**src/rtl/correlator_cmd_encoder.sv**
```systemverilog
// Host-side command encoder for the correlator UART control channel: streams one
// command frame per start. Define CMD_CHANGED_ONLY_EN to skip unchanged SET runs.
module correlator_cmd_encoder #(
    parameter logic [63:0] INIT_SAMPLE_TIME = 64'd100,
    parameter logic [31:0] INIT_ACTIVE_LINE = 32'd0
) (
    input  logic        clk,
    input  logic        reset_n,
    input  logic        start,
    input  logic [63:0] sample_time,
    input  logic [31:0] active_line,
    input  logic        transmit_enable,
    input  logic        sample_clock_enable,
    output logic [7:0]  tx_data,
    output logic        tx_valid,
    input  logic        tx_ready,
    output logic        busy,
    output logic        done,
    output logic [2:0]  dbg_state
);

    // Handshake: a byte transfers on a posedge where tx_valid && tx_ready; tx_data and
    // tx_valid are held while tx_valid && !tx_ready, and tx_valid stays high for the frame.

    localparam logic [3:0] OP_RESET           = 4'd0;
    localparam logic [3:0] OP_SET_SAMPLE_TIME = 4'd1;
    localparam logic [3:0] OP_SET_ACTIVE_LINE = 4'd2;
    localparam logic [3:0] OP_ENABLE_MODULES  = 4'd12;
    localparam logic [3:0] OP_COMMIT          = 4'd13;

`ifdef CMD_CHANGED_ONLY_EN
    localparam logic CHANGED_ONLY = 1'b1;
`else
    localparam logic CHANGED_ONLY = 1'b0;
`endif

    typedef enum logic [2:0] {
        S_IDLE   = 3'd0,
        S_ST_RST = 3'd1,
        S_ST_NIB = 3'd2,
        S_AL_RST = 3'd3,
        S_AL_NIB = 3'd4,
        S_ENABLE = 3'd5,
        S_COMMIT = 3'd6
    } state_t;

    state_t      state, state_n, tgt_state;
    logic [3:0]  cnt, cnt_n, tgt_cnt;
    logic [7:0]  tx_data_n, tgt_byte;
    logic        tx_valid_n, busy_n, done_n;
    logic        adv, capture, commit, accept;
    logic [63:0] cap_st, shadow_st, src_st;
    logic [31:0] cap_al, shadow_al, src_al;
    logic        cap_te, cap_sce, src_te, src_sce;
    logic        st_skip, al_skip;

    assign accept    = tx_valid & tx_ready;
    assign dbg_state = state;

    // In IDLE the first byte is built straight from the inputs being captured this edge.
    assign src_st  = (state == S_IDLE) ? sample_time         : cap_st;
    assign src_al  = (state == S_IDLE) ? active_line         : cap_al;
    assign src_te  = (state == S_IDLE) ? transmit_enable     : cap_te;
    assign src_sce = (state == S_IDLE) ? sample_clock_enable : cap_sce;
    assign st_skip = CHANGED_ONLY && (src_st == shadow_st);
    assign al_skip = CHANGED_ONLY && (src_al == shadow_al);

    always_comb begin
        state_n    = state;
        cnt_n      = cnt;
        tx_data_n  = tx_data;
        tx_valid_n = tx_valid;
        busy_n     = busy;
        done_n     = 1'b0;
        adv        = 1'b0;
        capture    = 1'b0;
        commit     = 1'b0;
        tgt_state  = state;
        tgt_cnt    = 4'd0;
        tgt_byte   = 8'h00;

        case (state)
            S_IDLE: begin
                adv       = start;
                capture   = start;
                tgt_state = st_skip ? (al_skip ? S_ENABLE : S_AL_RST) : S_ST_RST;
            end
            S_ST_RST: begin
                adv       = accept;
                tgt_state = S_ST_NIB;
            end
            S_ST_NIB: begin
                adv = accept;
                if (cnt == 4'd15) begin
                    tgt_state = al_skip ? S_ENABLE : S_AL_RST;
                end else begin
                    tgt_state = S_ST_NIB;
                    tgt_cnt   = cnt + 4'd1;
                end
            end
            S_AL_RST: begin
                adv       = accept;
                tgt_state = S_AL_NIB;
            end
            S_AL_NIB: begin
                adv = accept;
                if (cnt == 4'd7) begin
                    tgt_state = S_ENABLE;
                end else begin
                    tgt_state = S_AL_NIB;
                    tgt_cnt   = cnt + 4'd1;
                end
            end
            S_ENABLE: begin
                adv       = accept;
                tgt_state = S_COMMIT;
            end
            S_COMMIT: begin
                adv       = accept;
                commit    = accept;
                tgt_state = S_IDLE;
            end
            default: begin
                adv       = 1'b1;
                tgt_state = S_IDLE;
            end
        endcase

        case (tgt_state)
            S_ST_RST: tgt_byte = {OP_SET_SAMPLE_TIME, OP_RESET};
            S_ST_NIB: tgt_byte = {src_st[{tgt_cnt, 2'b00} +: 4], OP_SET_SAMPLE_TIME};
            S_AL_RST: tgt_byte = {OP_SET_ACTIVE_LINE, OP_RESET};
            S_AL_NIB: tgt_byte = {src_al[{tgt_cnt[2:0], 2'b00} +: 4], OP_SET_ACTIVE_LINE};
            S_ENABLE: tgt_byte = {2'b00, src_sce, src_te, OP_ENABLE_MODULES};
            S_COMMIT: tgt_byte = {4'h0, OP_COMMIT};
            default:  tgt_byte = 8'h00;
        endcase

        if (adv) begin
            state_n    = tgt_state;
            cnt_n      = tgt_cnt;
            tx_data_n  = tgt_byte;
            tx_valid_n = (tgt_state != S_IDLE);
            busy_n     = (tgt_state != S_IDLE);
            done_n     = commit;
        end
    end

    always_ff @(posedge clk or negedge reset_n) begin
        if (!reset_n) begin
            state     <= S_IDLE;
            cnt       <= 4'd0;
            tx_data   <= 8'h00;
            tx_valid  <= 1'b0;
            busy      <= 1'b0;
            done      <= 1'b0;
            cap_st    <= 64'd0;
            cap_al    <= 32'd0;
            cap_te    <= 1'b0;
            cap_sce   <= 1'b0;
            shadow_st <= INIT_SAMPLE_TIME;
            shadow_al <= INIT_ACTIVE_LINE;
        end else begin
            state    <= state_n;
            cnt      <= cnt_n;
            tx_data  <= tx_data_n;
            tx_valid <= tx_valid_n;
            busy     <= busy_n;
            done     <= done_n;
            if (capture) begin
                cap_st  <= sample_time;
                cap_al  <= active_line;
                cap_te  <= transmit_enable;
                cap_sce <= sample_clock_enable;
            end
            // Shadows track what the correlator holds once a frame is committed.
            if (commit) begin
                shadow_st <= cap_st;
                shadow_al <= cap_al;
            end
        end
    end

endmodule

```
**config.mk**
```make
export PLATFORM = asap7
export DESIGN_NAME = correlator_cmd_encoder
export DESIGN_NICKNAME = d
export VERILOG_FILES = /design/src/rtl/correlator_cmd_encoder.sv
export SDC_FILE = /design/constraint.sdc
export NUM_CORES = 1
export LEC_CHECK = 0
export ABC_CLOCK_PERIOD_IN_PS = 275
export BUFFER_PORTS_ARGS = -buffer_cell BUFx2_ASAP7_75t_R
export CAP_MARGIN = 20
export CORE_ASPECT_RATIO = 1.75
export CORE_MARGIN = 1
export CORE_UTILIZATION = 40
export CORNER = BC
export DETAILED_ROUTE_END_ITERATION = 7
export SYNTH_ARGS = -nofsm -noshare
export SYNTH_HDL_FRONTEND = slang
export SYNTH_SLANG_ARGS = --single-unit
```
**constraint.sdc**
```tcl
# times in ps, capacitances in fF
create_clock -name clk -period 275 [get_ports clk]
set_input_delay 13.75 -clock clk [delete_from_list [all_inputs] [get_ports clk]]
set_output_delay 13.75 -clock clk [all_outputs]
set_load 10 [all_outputs]
```
**asap7_excerpts/config.mk**
```make
# From asap7/config.mk (excerpt)
# A value set with ?= is a default, which the design's own settings replace.
export DONT_USE_CELLS          = *x1p*_ASAP7* *xp*_ASAP7*
export DONT_USE_CELLS          += SDF* ICG*
export IO_PLACER_H             ?= M4
export IO_PLACER_V             ?= M5
export PLACE_DENSITY ?= 0.60
export MIN_ROUTING_LAYER       ?= M2
export MIN_CLK_ROUTING_LAYER   ?= M4
export MAX_ROUTING_LAYER       ?= M7
```
**asap7_excerpts/tech.lef**
```lef
# From asap7/lef/asap7_tech_1x_201209.lef (excerpt)
LAYER M1
  TYPE ROUTING ;
  DIRECTION VERTICAL ;
  PITCH 0.036 ;
  WIDTH 0.018 ;
END M1
LAYER M2
  TYPE ROUTING ;
  DIRECTION HORIZONTAL ;
  WIDTH 0.018 ;
  PITCH 0.045 0.036 ;
END M2
LAYER M3
  TYPE ROUTING ;
  DIRECTION VERTICAL ;
  PITCH 0.036 ;
  WIDTH 0.018 ;
END M3
LAYER M4
  TYPE ROUTING ;
  DIRECTION HORIZONTAL ;
  PITCH 0.048 ;
  WIDTH 0.024 ;
END M4
LAYER M5
  TYPE ROUTING ;
  DIRECTION VERTICAL ;
  PITCH 0.048 ;
  WIDTH 0.024 ;
END M5
LAYER M6
  TYPE ROUTING ;
  DIRECTION HORIZONTAL ;
  PITCH 0.064 ;
  WIDTH 0.032 ;
END M6
LAYER M7
  TYPE ROUTING ;
  DIRECTION VERTICAL ;
  PITCH 0.064 ;
  WIDTH 0.032 ;
  TYPE ROUTING ;
  DIRECTION VERTICAL ;
END M7
# From asap7/lef/asap7sc7p5t_28_R_1x_220121a.lef (excerpt)
SITE asap7sc7p5t
  CLASS CORE ;
  SIZE 0.054 BY 0.270 ;
END asap7sc7p5t
```
**asap7_excerpts/setRC.tcl**
```tcl
# From asap7/setRC.tcl (excerpt)
# kohm/um and fF/um, for estimates until the routed wires are extracted.
set_layer_rc -layer M2 -resistance 4.62311E-02 -capacitance 1.84542E-01
set_layer_rc -layer M3 -resistance 3.63251E-02 -capacitance 1.53955E-01
set_layer_rc -layer M4 -resistance 2.03083E-02 -capacitance 1.89434E-01
set_layer_rc -layer M5 -resistance 1.93005E-02 -capacitance 1.71593E-01
set_layer_rc -layer M6 -resistance 1.18619E-02 -capacitance 1.76146E-01
set_layer_rc -layer M7 -resistance 1.25311E-02 -capacitance 1.47030E-01
set_wire_rc -signal -resistance 3.23151E-02 -capacitance 1.73323E-01
set_wire_rc -clock -resistance 5.13971E-02 -capacitance 1.44549E-01
```
**asap7_excerpts/cells.lib**
```liberty
/* Parts of the Liberty data used for synthesis and timing (excerpt, values as in the source). It
   holds, for a selection of cell families, the type with the most total area after synthesis (run
   1). Some cells of the worst setup path after synthesis (run 1) are included. Delay tables are
   given for some arcs of that path, cut to the rows and columns near its slews and loads. Further
   tables are examples, with their first few index points only. Units and nominal conditions, the
   same in each file, are given once. Everything else is left out. */
/* asap7/lib/NLDM/asap7sc7p5t_AO_RVT_FF_nldm_211120.lib.gz */
library (asap7sc7p5t_AO_RVT_FF_nldm_211120) {
  delay_model : table_lookup;
  capacitive_load_unit (1,ff);
  leakage_power_unit : "1pW";
  time_unit : "1ps";
  voltage_unit : "1V";
  input_threshold_pct_fall : 50;
  input_threshold_pct_rise : 50;
  nom_temperature : 0;
  nom_voltage : 0.77;
  output_threshold_pct_fall : 50;
  output_threshold_pct_rise : 50;
  slew_lower_threshold_pct_fall : 10;
  slew_lower_threshold_pct_rise : 10;
  slew_upper_threshold_pct_fall : 90;
  slew_upper_threshold_pct_rise : 90;
  operating_conditions (PVT_0P77V_0C) {
    process : 1;
    temperature : 0;
    voltage : 0.77;
  }
  cell (AO21x1_ASAP7_75t_R) {
    area : 0.08748;
    leakage_power () {
      value : 82.0151;
    }
    pin (Y) {
      direction : output;
      function : "(A1 * A2) + (B)";
    }
    pin (A1) {
      direction : input;
      capacitance : 0.620008;
    }
    pin (A2) {
      direction : input;
      capacitance : 0.634173;
    }
    pin (B) {
      direction : input;
      capacitance : 0.634463;
    }
  }
}
/* asap7/lib/NLDM/asap7sc7p5t_INVBUF_RVT_FF_nldm_220122.lib.gz */
library (asap7sc7p5t_INVBUF_RVT_FF_nldm_211120) {
  lu_table_template (delay_template_7x7_x1) {
    variable_1 : input_net_transition;
    variable_2 : total_output_net_capacitance;
  }
  cell (BUFx2_ASAP7_75t_R) {
    area : 0.0729;
    leakage_power () {
      value : 86.9786;
    }
    pin (Y) {
      direction : output;
      function : "A";
    }
    pin (A) {
      direction : input;
      capacitance : 0.577042;
    }
  }
  cell (BUFx4f_ASAP7_75t_R) {
    area : 0.11664;
    pin (Y) {
      direction : output;
      function : "A";
      timing () {
        related_pin : "A";
        timing_sense : positive_unate;
        timing_type : combinational;
        cell_rise (delay_template_7x7_x1) {
          index_1 ("40, 80");
          index_2 ("5.76, 11.52");
          values ( \
            "22.4149, 26.6022", \
            "27.1057, 31.3138" \
          );
        }
      }
    }
    pin (A) {
      direction : input;
      capacitance : 1.08995;
    }
  }
  cell (INVx2_ASAP7_75t_R) {
    area : 0.05832;
    pin (Y) {
      direction : output;
      function : "!A";
      timing () {
        related_pin : "A";
        timing_sense : negative_unate;
        timing_type : combinational;
        cell_fall (delay_template_7x7_x1) {
          index_1 ("10, 20, 40");
          index_2 ("5.76, 11.52, 23.04");
          values ( \
            "11.1566, 17.8942, 31.1912", \
            "14.151, 21.0103, 34.3626", \
            "18.3764, 26.9845, 40.8532" \
          );
        }
      }
    }
    pin (A) {
      direction : input;
      capacitance : 1.32045;
    }
  }
}
/* asap7/lib/NLDM/asap7sc7p5t_OA_RVT_FF_nldm_211120.lib.gz */
library (asap7sc7p5t_OA_RVT_FF_nldm_211120) {
  lu_table_template (delay_template_7x7_x1) {
    variable_1 : input_net_transition;
    variable_2 : total_output_net_capacitance;
  }
  cell (OA31x2_ASAP7_75t_R) {
    area : 0.2187;
    pin (Y) {
      direction : output;
      function : "(A1 * B1) + (A2 * B1) + (A3 * B1)";
      timing () {
        related_pin : "A3";
        timing_sense : positive_unate;
        timing_type : combinational;
        cell_rise (delay_template_7x7_x1) {
          index_1 ("10, 20, 40");
          index_2 ("1.44, 2.88, 5.76");
          values ( \
            "19.6394, 22.3431, 26.8892", \
            "22.4587, 25.1474, 29.6834", \
            "26.8276, 29.5638, 34.2378" \
          );
        }
      }
    }
    pin (A1) {
      direction : input;
      capacitance : 0.976859;
    }
    pin (A2) {
      direction : input;
      capacitance : 0.981166;
    }
    pin (A3) {
      direction : input;
      capacitance : 1.15869;
    }
    pin (B1) {
      direction : input;
      capacitance : 0.556164;
    }
  }
}
/* asap7/lib/NLDM/asap7sc7p5t_SIMPLE_RVT_FF_nldm_211120.lib.gz */
library (asap7sc7p5t_SIMPLE_RVT_FF_nldm_250407) {
  lu_table_template (delay_template_7x7) {
    variable_1 : input_net_transition;
    variable_2 : total_output_net_capacitance;
  }
  cell (NOR2x1_ASAP7_75t_R) {
    area : 0.08748;
    cell_leakage_power : 45.8729;
    leakage_power () {
      value : 45.8729;
    }
    pin (Y) {
      direction : output;
      function : "(!A * !B)";
    }
    pin (A) {
      direction : input;
      capacitance : 1.08944;
    }
    pin (B) {
      direction : input;
      capacitance : 1.10419;
    }
  }
  cell (OR4x1_ASAP7_75t_R) {
    area : 0.10206;
    pin (Y) {
      direction : output;
      function : "(A) + (B) + (C) + (D)";
      timing () {
        related_pin : "A";
        timing_sense : positive_unate;
        timing_type : combinational;
        cell_fall (delay_template_7x7) {
          index_1 ("10, 20, 40");
          index_2 ("0.72, 1.44");
          values ( \
            "22.7491, 25.6279", \
            "25.4538, 28.3186", \
            "30.3312, 33.297" \
          );
        }
      }
    }
    pin (A) {
      direction : input;
      capacitance : 0.65693;
    }
    pin (B) {
      direction : input;
      capacitance : 0.613645;
    }
    pin (C) {
      direction : input;
      capacitance : 0.612334;
    }
    pin (D) {
      direction : input;
      capacitance : 0.630443;
    }
  }
}
/* asap7/lib/NLDM/asap7sc7p5t_SEQ_RVT_FF_nldm_220123.lib */
library (asap7sc7p5t_SEQ_RVT_FF_nldm_220123) {
  lu_table_template (delay_template_7x7) {
    variable_1 : input_net_transition;
    variable_2 : total_output_net_capacitance;
  }
  power_lut_template (passive_power_template_7x1) {
    variable_1 : input_transition_time;
  }
  cell (DFFASRHQNx1_ASAP7_75t_R) {
    area : 0.37908;
    leakage_power () {
      value : 190.671;
    }
    pin (QN) {
      direction : output;
      function : "IQN";
      timing () {
        related_pin : "CLK";
        timing_sense : non_unate;
        timing_type : rising_edge;
        cell_rise (delay_template_7x7) {
          index_1 ("5, 10, 20");
          index_2 ("1.44, 2.88, 5.76");
          values ( \
            "40.4758, 46.3054, 55.9834", \
            "42.001, 47.8334, 57.5094", \
            "44.7092, 50.5411, 60.2201" \
          );
        }
      }
    }
    pin (CLK) {
      direction : input;
      capacitance : 0.503152;
      internal_power () {
        when : "(!D * !RESETN * !SETN * !QN)";
        rise_power (passive_power_template_7x1) {
          index_1 ("5, 10, 20");
          values ( \
            "0.3345, 0.32966, 0.324972" \
          );
        }
      }
    }
    pin (D) {
      direction : input;
      capacitance : 0.623429;
    }
    pin (RESETN) {
      direction : input;
      capacitance : 0.802909;
    }
    pin (SETN) {
      direction : input;
      capacitance : 1.16446;
    }
    ff (IQN,IQNN) {
      clear : "!SETN";
      clocked_on : "CLK";
      next_state : "!D";
      preset : "!RESETN";
    }
  }
}
```
== Cells and area after synthesis (run 1), for the excerpt's cell types ==
{| class="wikitable"
|+ Cells by type
! cell !! count !! total area (um^2)
|-
| DFFASRHQNx1 || 114 || 43.215
|-
| AO21x1 || 116 || 10.148
|-
| NOR2x1 || 106 || 9.273
|-
| BUFx2 || 33 || 2.406
|-
| OA31x2 || 4 || 0.875
|-
| OR4x1 || 7 || 0.714
|-
| BUFx4f || 2 || 0.233
|-
| INVx2 || 2 || 0.117
|-
| types not in the excerpt (38) || 253 || 27.381
|-
| all cells || 637 || 94.362
|}

== Worst setup path after synthesis (run 1), arc by arc ==
No wires, ideal clock.

* Kind: flip-flop to flip-flop
* Clock arrival at the launching flip-flop: 0.0 ps

{| class="wikitable"
|+ Arc by arc
! cell !! timing arc !! transitions !! input transition (ps) !! load (fF) !! cell delay (ps) !! arrival at the output (ps)
|-
| DFFASRHQNx1 || CLK -> QN || rise -> rise || 0.0 || 5.20 || 52.6 || 52.6
|-
| BUFx4f || A -> Y || rise -> rise || 40.6 || 8.85 || 24.7 || 77.3
|-
| INVx2 || A -> Y || rise -> fall || 17.1 || 14.95 || 24.1 || 101.4
|-
| OR4x1 || A -> Y || fall -> fall || 38.8 || 0.69 || 29.9 || 131.3
|-
| BUFx3 || A -> Y || fall -> fall || 10.3 || 5.93 || 18.3 || 149.7
|-
| AND2x4 || B -> Y || fall -> fall || 13.0 || 6.64 || 18.8 || 168.5
|-
| AO32x1 || B2 -> Y || fall -> fall || 12.3 || 0.98 || 24.0 || 192.4
|-
| AOI211x1 || B -> Y || fall -> rise || 9.9 || 1.16 || 12.2 || 204.6
|-
| OA31x2 || A3 -> Y || rise -> rise || 20.2 || 0.62 || 21.0 || 225.6
|}

* Arrival time: 225.6 ps
* Data required time: 260.3 ps
* Slack: 34.7 ps

==> impl_summary.md, run 1 <==
Status
The flow ran to the end, and the final reports show no timing, DRC or antenna violations.

Logic synthesis
The commonest cells after synthesis are AO21x1_ASAP7_75t_R, DFFASRHQNx1_ASAP7_75t_R, NOR2x1_ASAP7_75t_R. The cell taking the most area after synthesis is DFFASRHQNx1_ASAP7_75t_R. The fraction of registers with async set or reset after synthesis is 100%.

Among all flip-flop cells after synthesis, the most frequent one is DFFASRHQNx1_ASAP7_75t_R. The sequential area share after synthesis is 45.8%. The synthesized flop and latch total is 114. The number of warnings printed during yosys synthesis is 1. The most instantiated library cell after synthesis is AO21x1_ASAP7_75t_R. After technology mapping, the gate count stands at 637. The number of different library cells used by synthesis comes to 46. The synthesized area per cell is around 0.15 um2. Summed over its instances, the top area cell type makes up between 40% and 50% of the synthesized netlist area. By area the synthesized netlist is led by DFFASRHQNx1_ASAP7_75t_R, AO21x1_ASAP7_75t_R, NOR2x1_ASAP7_75t_R.

The cell area after synthesis is about 94 um2.

Place
The HPWL reported at the end of detailed placement is approximately 1.8 mm. Prior to clock tree synthesis, the placed netlist has a worst setup slack of 15.4 ps. The final weighted congestion in routability-driven placement is around 0.60. Summing all placed instances gives a cell area of 110 um2. During placement, the flow inserted port buffers numbering between 100 and 150.

Timing
The count of final max-slew check failures came to 0. Across all hold checks on the routed design, the worst slack comes to 3.34 ps. For the final database, setup skew stands at ~7.5 ps. The fraction of the cycle the final worst path needs is a little over nine tenths. Static timing analysis puts the maximum clock frequency at 3730 MHz. The routed design could run at a clock period as short as 268 ps. For the pin with the worst max-slew slack, the measured transition is 104 ps.

Setup repair after global routing left no endpoint under its margin. The final setup violation count is 0. The count of endpoints failing hold in the final timing report is 0. The final worst setup slack is 7.23 ps. The final total negative setup slack is 0 ps. The worst slew margin relative to its limit is 67.5%.

Power
In this run the power spent charging and discharging nets is between 0.0003 and 0.0004 W. Dividing total power by cell area gives a power density of 10100 nW/um2. The worst-case vdd ir drop is 4.47 mV.

Summed over all cells, the static leakage comes to 92.3 nW. The cell internal power dissipation is 0.00113 W. The register share of total power is 35.5%. Net switching is between 20 and 25% of the power. The share of total power in combinational logic is between 10% and 20%.

The clock power share is 53.3%. The power after layout is between 0.001 and 0.0015 W.

Die
The boundary pin count is 116. In this run the core area contains 74 standard-cell rows. The total area inside the core boundary comes to 231 um2. The floorplan step defined a die boundary enclosing 304 um2. In this run the vertical extent of the chip is around 22 um. The effective utilization at floorplan is between 40% and 50%. The width of the die is 13.6 um.

Clock network
Buffers inserted during clock tree synthesis total 17. TritonCTS built the clock tree. CTS built an H-tree with a depth of 4.

The clock root buffer is BUFx4_ASAP7_75t_R. The number of sinks driven by the clock tree is 114. In this run the post-CTS setup repair buffer count came out at 0. The clock passes through at most 2 buffers.

The later pin in the worst-skew pair is clocked with a latency of 66 ps. Clock-pin slew was measured on the worst setup and hold paths at roughly 10 ps.

Finish
The antenna diode instance count is 0. The area occupied by multi-input gates is approximately 45 um2. In the final layout, flip-flops and latches occupy 43.2 um2.

Counting the fill cells in the layout gives approximately 1.1k. The number of nets at the end of the flow is ~1.4k. The post-route netlist has 51.5% of its cells at a drive strength greater than 1. The relative area change from synthesis to final layout is 53.1%.

The final instance area is 144 um2.

GRT
Entering global routing, the biggest net connects 41 pins. Global routing consumed, over all layers together, 10.7% of the routing resources. Global routing finished with a remaining overflow of 0.

The first global-routing pass estimated 4.02 mm of wire. The number of global-route vias before repair is just under 8k.

Drt
The remaining routing DRC violations is 0. The first detailed-routing pass ran for 4 iterations. The final routed wire length divided by cell count is 1.98 um. The post-detailed-route via-to-cell ratio is 6.30. The starting DRC count in detailed routing is 188. Once detail routing completed, the nets flagged for antenna violations numbered 0.

The detailed-route via count is 8890. The post-detailed-routing wire length is 2.80 mm.

Flow run
The max capacitance violation total is 0.

Critical path
The worst path required time is 321 ps. The kind of critical path is reg2reg. STA classifies the critical path endpoint as a flop.

STA classifies the critical path startpoint as a flop. For the worst setup path, the data arrival time is between 300 and 400 ps. In this run the worst path has a maximum fanout of 20.

Hold path
The path class of the tightest hold or removal check is in2reg.
final timing paths:
check,startpoint,to,slack [ps],cells past startpoint
max in group asynchronous,reset_n,cap_st[51],226,5
min,sample_time[41],cap_st[41],3,5
max reg2reg,dbg_state[0],tx_data[4],7,7
max,dbg_state[0],tx_data[4],7,7
min reg2reg,tx_data[3],tx_data[3],39,1
min in group asynchronous,reset_n,tx_data[6],8,5
power by group through the flow:
stage | Clock, W | Combinational (W) | Sequential [W]
floorplan | 0 | 0.0000176 | 0.000530
global placement | 0 | 0.0000690 | 0.000530
detailed placement | 0 | 0.0000692 | 0.000530
CTS | 0.000783 | 0.000112 | 0.000519
global route | 0.000807 | 0.000171 | 0.000519
finish | 0.000778 | 0.000163 | 0.000519
cell families after synthesis:
group	after synthesis	synth area share [%]
flops	114	45.8
fa+ha+maj	2	0.278
xor+xnor	5	0.881
buf+inv	95	6.95
simple gates	198	19.5
compound gates	222	26.6
other cells	1	0.0464
sequential cells by signal, indices dropped and copies added, names as in the netlist, 3 cells and up:
register and flops:
tx_data 7, cap_al 32, dbg_state 3, cnt 4, cap_st 64
layer usage:
| metal | track usage [%] | wire, um | vias up | share of wire (%) |
|---|---|---|---|---|
| M5 | 4.06 | 128 | 0 | 4.6 |
| M6 | 0 | 0 | 0 | 0 |
| M7 | 0 | 0 | - | 0 |
| M3 | 23.9 | 1570 | 589 | 56 |
| M2 | 20.7 | 875 | 4834 | 31 |
| M4 | 3.10 | 224 | 96 | 8.0 |
| M1 | - | - | 3371 | - |
area by class of cell:
| cell class | count | area share, % |
|---|---|---|
| clock buffers | 28 | 3.60 |
| clock inverters | 2 | 0.101 |
| inverters | 39 | 1.20 |
| multi-input cells | 427 | 30.9 |
| flip-flops and latches | 114 | 29.9 |
| well taps | 148 | 2.99 |
| tie cells | 114 | 3.45 |
| repair buffers | 540 | 27.9 |
cells in the final DEF (no fill, tap or decap), types with 11 or more instances in the layout:
cell type | synthesis | routed
AND2x2_ASAP7_75t_R | 14 | 13
AND3x1_ASAP7_75t_R | 17 | 17
AND4x1_ASAP7_75t_R | 13 | 13
AO21x1_ASAP7_75t_R | 116 | 116
AO222x2_ASAP7_75t_R | 16 | 16
BUFx10_ASAP7_75t_R | 0 | 16
BUFx2_ASAP7_75t_R | 33 | 512
BUFx3_ASAP7_75t_R | 15 | 22
DFFASRHQNx1_ASAP7_75t_R | 114 | 114
INVx1_ASAP7_75t_R | 37 | 37
NAND2x1_ASAP7_75t_R | 19 | 19
NOR2x1_ASAP7_75t_R | 106 | 106
OA211x2_ASAP7_75t_R | 16 | 16
OA21x2_ASAP7_75t_R | 13 | 13
OR3x1_ASAP7_75t_R | 11 | 11
TIEHIx1_ASAP7_75t_R | 1 | 114
through the flow:
step	cells	utilization (%)
after floorplan	750	-
after global placement	987	47.8
after detailed placement	987	47.8
after CTS	1222	56.6
after global routing	1412	62.6
final	1412	62.6
repair_timing:
action | 4_1_cts | 5_1_grt
hold buffers | 205 | 190
resized for setup | 0 | 0
endpoints found under the hold margin | 180 | 100
worst max-delay path, stage by stage, from the launching register on:
cell                     delay [ps]
DFFASRHQNx1_ASAP7_75t_R          58
BUFx3_ASAP7_75t_R                36
NAND2x1_ASAP7_75t_R              30
OA211x2_ASAP7_75t_R              32
OR4x1_ASAP7_75t_R                24
OA211x2_ASAP7_75t_R              28
OAI22x1_ASAP7_75t_R              12
OA31x2_ASAP7_75t_R               23
(Power assumes the default switching activity.)
==> inputs of run 2 (changes only) <==
- ABC_AREA: not set -> 1
==> impl_summary.md, run 2 <==
Status
Outcome: finished, final reports clean (unchanged).

Critical path
The slowest cell on the critical path is DFFASRHQNx1_ASAP7_75t_R (unchanged). The arrival time of the worst setup path came to 320 ps (was 313 ps). The delay contributed by the slowest stage of the critical path came to 65 ps (was 58 ps).

The maximum fanout along the worst path is 49 (was 20). The startpoint of the worst register-to-register path is dbg_state[0] (unchanged). The sort of element at the start of the critical path is a flop (unchanged). The number of cells on the worst reg-to-reg path came to 11 (was 7). The reg-to-reg setup timing slack was 5 ps (was 7 ps). The startpoint of the worst setup timing path is dbg_state[0] (unchanged). The kind of critical path was reg2reg (unchanged).

The critical path capture point type is a flop (unchanged). Critical Path, Cell by Cell: NAND2x2 > NOR2x2 > BUFx6f > NAND2x1 > OAI21x1 > NOR2x1 > OAI21x1 > NOR2x1 > NOR2x1 > OAI21x1 > AOI21x1 (was BUFx3 > NAND2x1 > OA211x2 > OR4x1 > OA211x2 > OAI22x1 > OA31x2). The worst path required time is 326 ps (was 321 ps). The endpoint of the lowest-slack register-to-register path was tx_data[6] (was tx_data[4]).

GRT
The global-route usage over all layers is 10.1% (was 10.7%). The wire length of the first global-routing pass was 4.39 mm (was 4.02 mm). The maximum number of pins on one net before global-route repair is 84 (was 41). The total grt overflow is 0 (unchanged). The number of global-route vias before repair is 8722 (was 7833).

Logic synthesis
Top cell types by occurrence after synthesis: NOR2x1_ASAP7_75t_R, OAI21x1_ASAP7_75t_R, DFFASRHQNx1_ASAP7_75t_R (was AO21x1_ASAP7_75t_R, DFFASRHQNx1_ASAP7_75t_R, NOR2x1_ASAP7_75t_R). The most instantiated library cell after synthesis is NOR2x1_ASAP7_75t_R (was AO21x1_ASAP7_75t_R). The fraction of registers with async set or reset after synthesis was 100% (unchanged). The synthesized flop and latch total is 114 (unchanged). The most instantiated flip-flop cell in the synthesis netlist is DFFASRHQNx1_ASAP7_75t_R (unchanged).

The number of instances in the synthesized netlist is 858 (was 637). The cell area after synthesis is 110 um2 (was 94.4 um2). The sequential area share after synthesis is 39.4% (was 45.8%). The cell taking the most area after synthesis was DFFASRHQNx1_ASAP7_75t_R (unchanged).

Top cells by area in the synthesized netlist: DFFASRHQNx1_ASAP7_75t_R, OAI21x1_ASAP7_75t_R, NOR2x1_ASAP7_75t_R (was DFFASRHQNx1_ASAP7_75t_R, AO21x1_ASAP7_75t_R, NOR2x1_ASAP7_75t_R). The number of warnings printed during yosys synthesis is 1 (unchanged). The synthesized area per cell is 0.128 um2 (was 0.148 um2).

The share of the synthesized area in the top cell type came to 39.4% (was 45.8%). The unique cell type count in the Yosys netlist was 28 (was 46).

Clock network
The depth of the CTS H-tree was 4 (unchanged). The CTS tree is built (unchanged). The number of buffers inserted during clock tree synthesis was 17 (unchanged). The clock root buffer was BUFx8_ASAP7_75t_R (was BUFx4_ASAP7_75t_R). The post-CTS setup-driven buffer insertion count is 0 (unchanged). The maximum root-to-sink buffer count is 2 (unchanged). The clock transition at the registers of the reported paths came to 10 ps (about the same).

The clock latency reported for the late side of the worst-skew pair is 64 ps (was 66 ps). The number of sinks driven by the clock tree is 114 (unchanged).

Place
The instance count after placement with tap cells included is 1219 (was 987). The final weighted congestion in routability-driven placement is 0.568 (was 0.596). The HPWL reported at the end of detailed placement was 1.94 mm (was 1.83 mm). The number of input and output port buffers inserted is 115 (unchanged). The post-placement setup slack is 19.7 ps (was 15.4 ps).

Timing
The fraction of the cycle the final worst path needs is 98.1% (was 97.4%). The count of endpoints failing hold in the final timing report is 0 (unchanged). The worst slew margin relative to its limit is 56.3% (was 67.5%).

The final worst setup slack was 5.22 ps (was 7.23 ps). The worst clock skew is 9.26 ps (was 7.46 ps). The final total negative setup slack is 0 ps (unchanged). Setup repair after global routing missed its margin: false (unchanged). The final setup violation count is 0 (unchanged). The final critical delay including setup and external delays is 270 ps (was 268 ps). The transition time of the tightest slew-check pin is 140 ps (was 104 ps). The top achievable clock speed was 3710 MHz (was 3730 MHz).

The count of final max-slew check failures is 0 (unchanged).

Power
The power per unit of standard cell area is 10500 nW/um2 (was 10100 nW/um2). The worst-case vdd ir drop is 4.43 mV (was 4.47 mV). The total leakage power was 95.0 nW (was 92.3 nW).

Finish
The fraction of layout cells with a size suffix above 1 is 36.8% (was 51.5%). The relative area change from synthesis to final layout is 39.8% (was 53.1%). The most common cell after layout, fill and taps aside is BUFx2_ASAP7_75t_R (unchanged). The layout filler cell count is 1523 (was 1139).

The antenna diode instance count is 0 (unchanged). The largest register by flop count was cap_st (unchanged). Largest registers ranked by flip-flop count: cap_st x64, cap_al x32, tx_data x7 (unchanged). The number of nets at the end of the flow is 1448 (was 1355). The flip-flop count of the largest register, all copies and words added was 64 (unchanged). Commonest cells after routing, fill and taps aside: BUFx2_ASAP7_75t_R, NOR2x1_ASAP7_75t_R, OAI21x1_ASAP7_75t_R (was BUFx2_ASAP7_75t_R, AO21x1_ASAP7_75t_R, DFFASRHQNx1_ASAP7_75t_R, TIEHIx1_ASAP7_75t_R, NOR2x1_ASAP7_75t_R). The number of cells in the finished layout apart from fillers is 1518 (was 1412).

Hold path
The worst hold path depth is 5 (unchanged). The capture endpoint of the worst hold path is cap_st[35] (was cap_st[41]). The launch point of the worst hold path is sample_time[35] (was sample_time[41]). The class of the worst hold path is in2reg (unchanged).

Drt
The post-detailed-route via-to-cell ratio is 6.09 (was 6.30). The starting DRC count in detailed routing came to 211 (was 188). The length of the first detailed-routing pass in iterations was 4 (unchanged). The remaining routing DRC violations came to 0 (unchanged). The residual antenna-violating net count after detailed routing was 0 (unchanged). The detailed-route via count is 9245 (was 8890).

The post-detailed-routing wire length is 2.78 mm (was 2.80 mm). The final routed wire length divided by cell count is 1.83 um (was 1.98 um).

Die
The width of the die is 14.5 um (was 13.6 um). The boundary pin count is 116 (unchanged). The die span in y came to 23.9 um (was 22.3 um). The full die area came to 347 um2 (was 304 um2). The standard-cell row count came to 80 (was 74).

The effective utilization at floorplan is 40.7% (was 40.9%). The core area came to 269 um2 (was 231 um2).

Flow run
The max capacitance violation total is 0 (unchanged).
-- run 2: changes by cell type in the layout (fill, tap and decap cells not counted), moves of 11 or more --
cell / delta
AND3x1_ASAP7_75t_R: +22
AND4x1_ASAP7_75t_R: -12
AO21x1_ASAP7_75t_R: -11
AO222x2_ASAP7_75t_R: -16
AOI21x1_ASAP7_75t_R: +20
BUFx10_ASAP7_75t_R: -16
BUFx16f_ASAP7_75t_R: +16
BUFx2_ASAP7_75t_R: -128
INVx1_ASAP7_75t_R: +61
NAND2x1_ASAP7_75t_R: +43
NOR2x1_ASAP7_75t_R: +44
OA211x2_ASAP7_75t_R: -15
OA21x2_ASAP7_75t_R: +16
OAI21x1_ASAP7_75t_R: +126
-- run 2: layout make-up --
class | instances | area [um2] | area share [%]
multi-input cells | 579 | 56.9 | 37.1
flip-flops and latches | 114 | 43.2 | 28.2
repair buffers | 417 | 31.6 | 20.6
clock buffers | 25 | 6.84 | 4.46
tie cells | 114 | 4.99 | 3.25
well taps | 160 | 4.67 | 3.04
inverters | 103 | 4.61 | 3.01
clock inverters | 6 | 0.481 | 0.314
-- run 2: logic make-up after synthesis --
| kind of cell | share of synthesized area (%) |
|---|---|
| AO/OA/AOI/OAI | 29.1 |
| AND/OR/NAND/NOR | 22.6 |
| buffers and inverters | 8.72 |
| flip-flops | 39.4 |
| XOR/XNOR | 0.146 |
| other | 0.0399 |
-- run 2: where the power goes --
part | leakage (nW) | total, W | internal (W) | switching, W
Sequential | 12.8 | 0.000422 | 0.000422 | 0
Clock | 7.13 | 0.00104 | 0.000718 | 0.000323
Combinational | 75.1 | 0.000145 | 0.0000765 | 0.0000685
-- run 2: timing repair --
item | 4_1_cts | 5_1_grt
hold endpoints to repair | 132 | 12
hold buffers | 252 | 16
resized for setup | 0 | 0
-- run 2: worst max-delay path by stage --
stage	to	slack (ps)
final	tx_data[6]	5
after global routing	cap_st[23]	1
after CTS	cap_st[23]	12
after detailed placement	tx_data[5]	20
after global placement	tx_data[5]	21
after floorplan	tx_data[4]	41
-- run 2: metal layers --
metal  vias to the layer above  routed length (um)  GRT usage [%]
M7                           -                   0              0
M6                           0                   0              0
M5                           0                  82           2.98
M4                          74                 196           2.59
M3                         441                1470           22.0
M2                        5087                1040           21.5
M1                        3643                   -              -
-- run 2: worst max-delay path: cells and delay by family, from the launching register on --
kind | cells | cell delay [ps]
and+or+nand+nor | 6 | 101
DFF | 1 | 65
AOI/OAI and AO/OA | 4 | 40
buffers and inverters | 1 | 27
-- run 2: through the flow --
step	total power [W]	instance area (um2)	util, %	hold WS (ps)
3_5_place_dp	0.000511	126	46.9	28.8
2_1_floorplan	0.000455	115	-	-3.15
5_1_grt	0.00165	153	56.9	-0.0431
6_report	0.00161	153	56.9	0.179
4_1_cts	0.00161	152	56.4	-14.7
3_3_place_gp	0.000511	126	46.9	28.5
==> inputs of run 3 (changes only) <==
- ABC_AREA: 1 -> not set
- ABC_CLOCK_PERIOD_IN_PS: 275 -> 220
- clock period: 275 -> 220 ps (I/O delays scaled with it)
==> impl_summary.md, run 3 (synthesis results as in run 1) <==
Clock network
The depth of the CTS H-tree is 4 (unchanged). The number of sinks driven by the clock tree is 114 (unchanged). The clock transition at the registers of the reported paths is 12 ps (was 10 ps). The clock root buffer is BUFx4_ASAP7_75t_R (was BUFx8_ASAP7_75t_R).

The maximum root-to-sink buffer count came to 2 (unchanged). The CTS tree is built (unchanged). The number of buffers inserted during clock tree synthesis was 17 (unchanged). The clock latency reported for the late side of the worst-skew pair is 67 ps (was 64 ps).

Finish
The area occupied by multi-input gates is 45.6 um2 (was 56.9 um2). The register area is 43.2 um2 (unchanged). The number of cells in the finished layout apart from fillers is 1491 (was 1518). The fraction of layout cells with a size suffix above 1 is 54.9% (was 36.8%).

The relative area change from synthesis to final layout is 65.3% (was 39.8%). The layout filler cell count is 1069 (was 1523). The antenna diode instance count came to 0 (unchanged). Largest registers ranked by flip-flop count: cap_st x64, cap_al x32, tx_data x7 (unchanged).

The largest register by flop count is cap_st (unchanged). The utilization of the core after routing is 67.6% (was 56.9%). Commonest cells after routing, fill and taps aside: BUFx2_ASAP7_75t_R, AO21x1_ASAP7_75t_R, DFFASRHQNx1_ASAP7_75t_R, TIEHIx1_ASAP7_75t_R, NOR2x1_ASAP7_75t_R (was BUFx2_ASAP7_75t_R, NOR2x1_ASAP7_75t_R, OAI21x1_ASAP7_75t_R).

The flip-flop count of the largest register, all copies and words added is 64 (unchanged). The number of nets at the end of the flow came to 1433 (was 1448). The most common cell after layout, fill and taps aside is BUFx2_ASAP7_75t_R (unchanged).

Timing
The final worst setup slack is -13.8 ps (was 5.22 ps). The count of final max-slew check failures was 0 (unchanged). Setup repair after global routing missed its margin: true (was false). The worst slew margin relative to its limit was 75.1% (was 56.3%).

The worst slack on hold paths is 3.83 ps (was 0.179 ps). The worst clock skew is 8.71 ps (was 9.26 ps). The final critical delay including setup and external delays was 234 ps (was 270 ps). The count of endpoints failing hold in the final timing report is 0 (unchanged). The fraction of the cycle the final worst path needs is 106% (was 98.1%).

The final setup violation count came to 10 (was 0). The transition time of the tightest slew-check pin is 79.5 ps (was 140 ps). The top achievable clock speed is 4280 MHz (was 3710 MHz).

Drt
The detailed-route via count is 9433 (was 9245). The residual antenna-violating net count after detailed routing came to 0 (unchanged). The post-detailed-route via-to-cell ratio is 6.33 (was 6.09).

The starting DRC count in detailed routing is 187 (was 211). The remaining routing DRC violations is 0 (unchanged). The final routed wire length divided by cell count is 2.08 um (was 1.83 um). The post-detailed-routing wire length is 3.10 mm (was 2.78 mm). The length of the first detailed-routing pass in iterations is 4 (unchanged).

Status
Outcome: finished, violations left (was finished, final reports clean). The checks that failed: setup timing.

Die
The die span in y came to 22.3 um (was 23.9 um). The core area is 231 um2 (was 269 um2). The full die area is 304 um2 (was 347 um2).

The width of the die is 13.6 um (was 14.5 um). The effective utilization at floorplan came to 40.9% (was 40.7%). The standard-cell row count came to 74 (was 80). The boundary pin count is 116 (unchanged).

GRT
The total grt overflow is 0 (unchanged). The number of global-route vias before repair is 8033 (was 8722). The maximum number of pins on one net before global-route repair came to 46 (was 84).

The global-route usage over all layers is 11.2% (was 10.1%). The wire length of the first global-routing pass is 4.18 mm (was 4.39 mm).

Place
The HPWL reported at the end of detailed placement was 1.90 mm (was 1.94 mm). The number of input and output port buffers inserted is 115 (unchanged). The final weighted congestion in routability-driven placement is 0.608 (was 0.568).

The instance count after placement with tap cells included is 1026 (was 1219).

Power
The worst-case vdd ir drop is 5.09 mV (was 4.43 mV). The total leakage power was 104 nW (was 95.0 nW). The power per unit of standard cell area is 12500 nW/um2 (was 10500 nW/um2).

Critical path
The maximum fanout along the worst path was 11 (was 49). Critical Path, Cell by Cell: XOR2x1 > BUFx6f > AND3x4 > OR4x1 > OA211x2 > OAI22x1 > OA31x2 (was NAND2x2 > NOR2x2 > BUFx6f > NAND2x1 > OAI21x1 > NOR2x1 > OAI21x1 > NOR2x1 > NOR2x1 > OAI21x1 > AOI21x1). The logic depth of the worst path, buffers included is 7 (was 11). The worst path required time is 266 ps (was 326 ps). The slowest cell on the critical path is DFFASRHQNx1_ASAP7_75t_R (unchanged). The endpoint of the lowest-slack register-to-register path is tx_data[4] (was tx_data[6]). The delay contributed by the slowest stage of the critical path is 51 ps (was 65 ps). The startpoint of the worst setup timing path is dbg_state[1] (was dbg_state[0]).

The critical path capture point type is a flop (unchanged). The arrival time of the worst setup path came to 280 ps (was 320 ps). The number of cells on the worst reg-to-reg path is 7 (was 11). The worst setup path endpoint is tx_data[4] (was tx_data[6]). The startpoint of the worst register-to-register path is dbg_state[1] (was dbg_state[0]). The combined buffer and inverter count along the critical path came to 1 (unchanged). The kind of critical path is reg2reg (unchanged).

The sort of element at the start of the critical path is a flop (unchanged). The reg-to-reg setup timing slack is -14 ps (was 5 ps). The top cell family by delay on the critical path is compound AO/OA/AOI/OAI gates (was simple AND/OR/NAND/NOR gates).

Flow run
The max capacitance violation total is 0 (unchanged).

Hold path
The class of the worst hold path was in2reg (unchanged).
-- run 3: cell types whose count changed in the layout (fill, tap and decap cells not counted), moves of 12 or more --
cell                 delta
AND4x1_ASAP7_75t_R     +12
NAND2x1_ASAP7_75t_R    -46
BUFx10_ASAP7_75t_R     +16
OAI21x1_ASAP7_75t_R   -126
BUFx3_ASAP7_75t_R      +40
INVx1_ASAP7_75t_R      -62
AOI21x1_ASAP7_75t_R    -20
OA21x2_ASAP7_75t_R     -16
NOR2x1_ASAP7_75t_R     -44
AO222x2_ASAP7_75t_R    +16
BUFx2_ASAP7_75t_R     +131
OA211x2_ASAP7_75t_R    +15
AND3x1_ASAP7_75t_R     -23
-- run 3: where the power goes --
| group | internal (W) | switching (W) |
|---|---|---|
| clock | 0.000705 | 0.000347 |
| sequential | 0.000648 | 0 |
| combinational | 0.000149 | 0.0000964 |
-- run 3: timing repair --
item | CTS | global route
hold buffers | 214 | 187
endpoints found under the setup margin | 97 | 94
gates resized for setup | 13 | 25
pin swaps | 9 | 9
setup buffers | 5 | 17
gates cloned | 3 | 9
hold endpoints to repair | 184 | 100
-- run 3: worst register-to-register path, delay by kind of cell (launching register included) --
kind                      cells  stage delay, ps
buffers and inverters         1              19
xor gates and xnor gates      1              26
AOI/OAI and AO/OA             3              62
DFF                           1              51
and+or+nand+nor               2              60
-- run 3: worst min-delay path by stage --
stage	from	to	slack [ps]	cells after the start
floorplan	reset_n	busy	-6	0
global placement	reset_n	cap_st[37]	23	1
detailed placement	reset_n	cap_st[37]	22	1
CTS	sample_time[5]	cap_st[5]	-20	4
global route	sample_time[49]	cap_st[49]	0.01	5
finish	sample_time[48]	cap_st[48]	4	5
-- run 3: per-stage QoR --
step	cell area (um2)	setup TNS, ps	setup WS [ps]	total power [W]
final	156	-81.1	-13.8	0.00195
after global routing	156	-121	-15.9	0.00199
after CTS	138	-42.6	-12.4	0.00187
after detailed placement	115	-235	-15.9	0.000750
after global placement	115	-147	-14.7	0.000750
after floorplan	99.5	-38.3	-8.67	0.000685
-- run 3: metal layers --
| metal | vias to the layer above | track usage (%) | wire [um] | part of all wire (%) |
|---|---|---|---|---|
| M7 | - | 0 | 0 | 0 |
| M5 | 0 | 3.86 | 123 | 4.0 |
| M1 | 3530 | - | - | - |
| M2 | 5185 | 20.5 | 924 | 30 |
| M6 | 0 | 0 | 0 | 0 |
| M4 | 107 | 2.85 | 225 | 7.3 |
| M3 | 611 | 26.5 | 1820 | 59 |
-- run 3: final cells by class --
type / instances / share of cell area [%]
repair buffers: 615 / 32.2
multi-input cells: 430 / 29.2
flip-flops and latches: 114 / 27.7
clock buffers: 27 / 3.51
tie cells: 114 / 3.20
well taps: 148 / 2.77
inverters: 39 / 1.14
clock inverters: 4 / 0.224
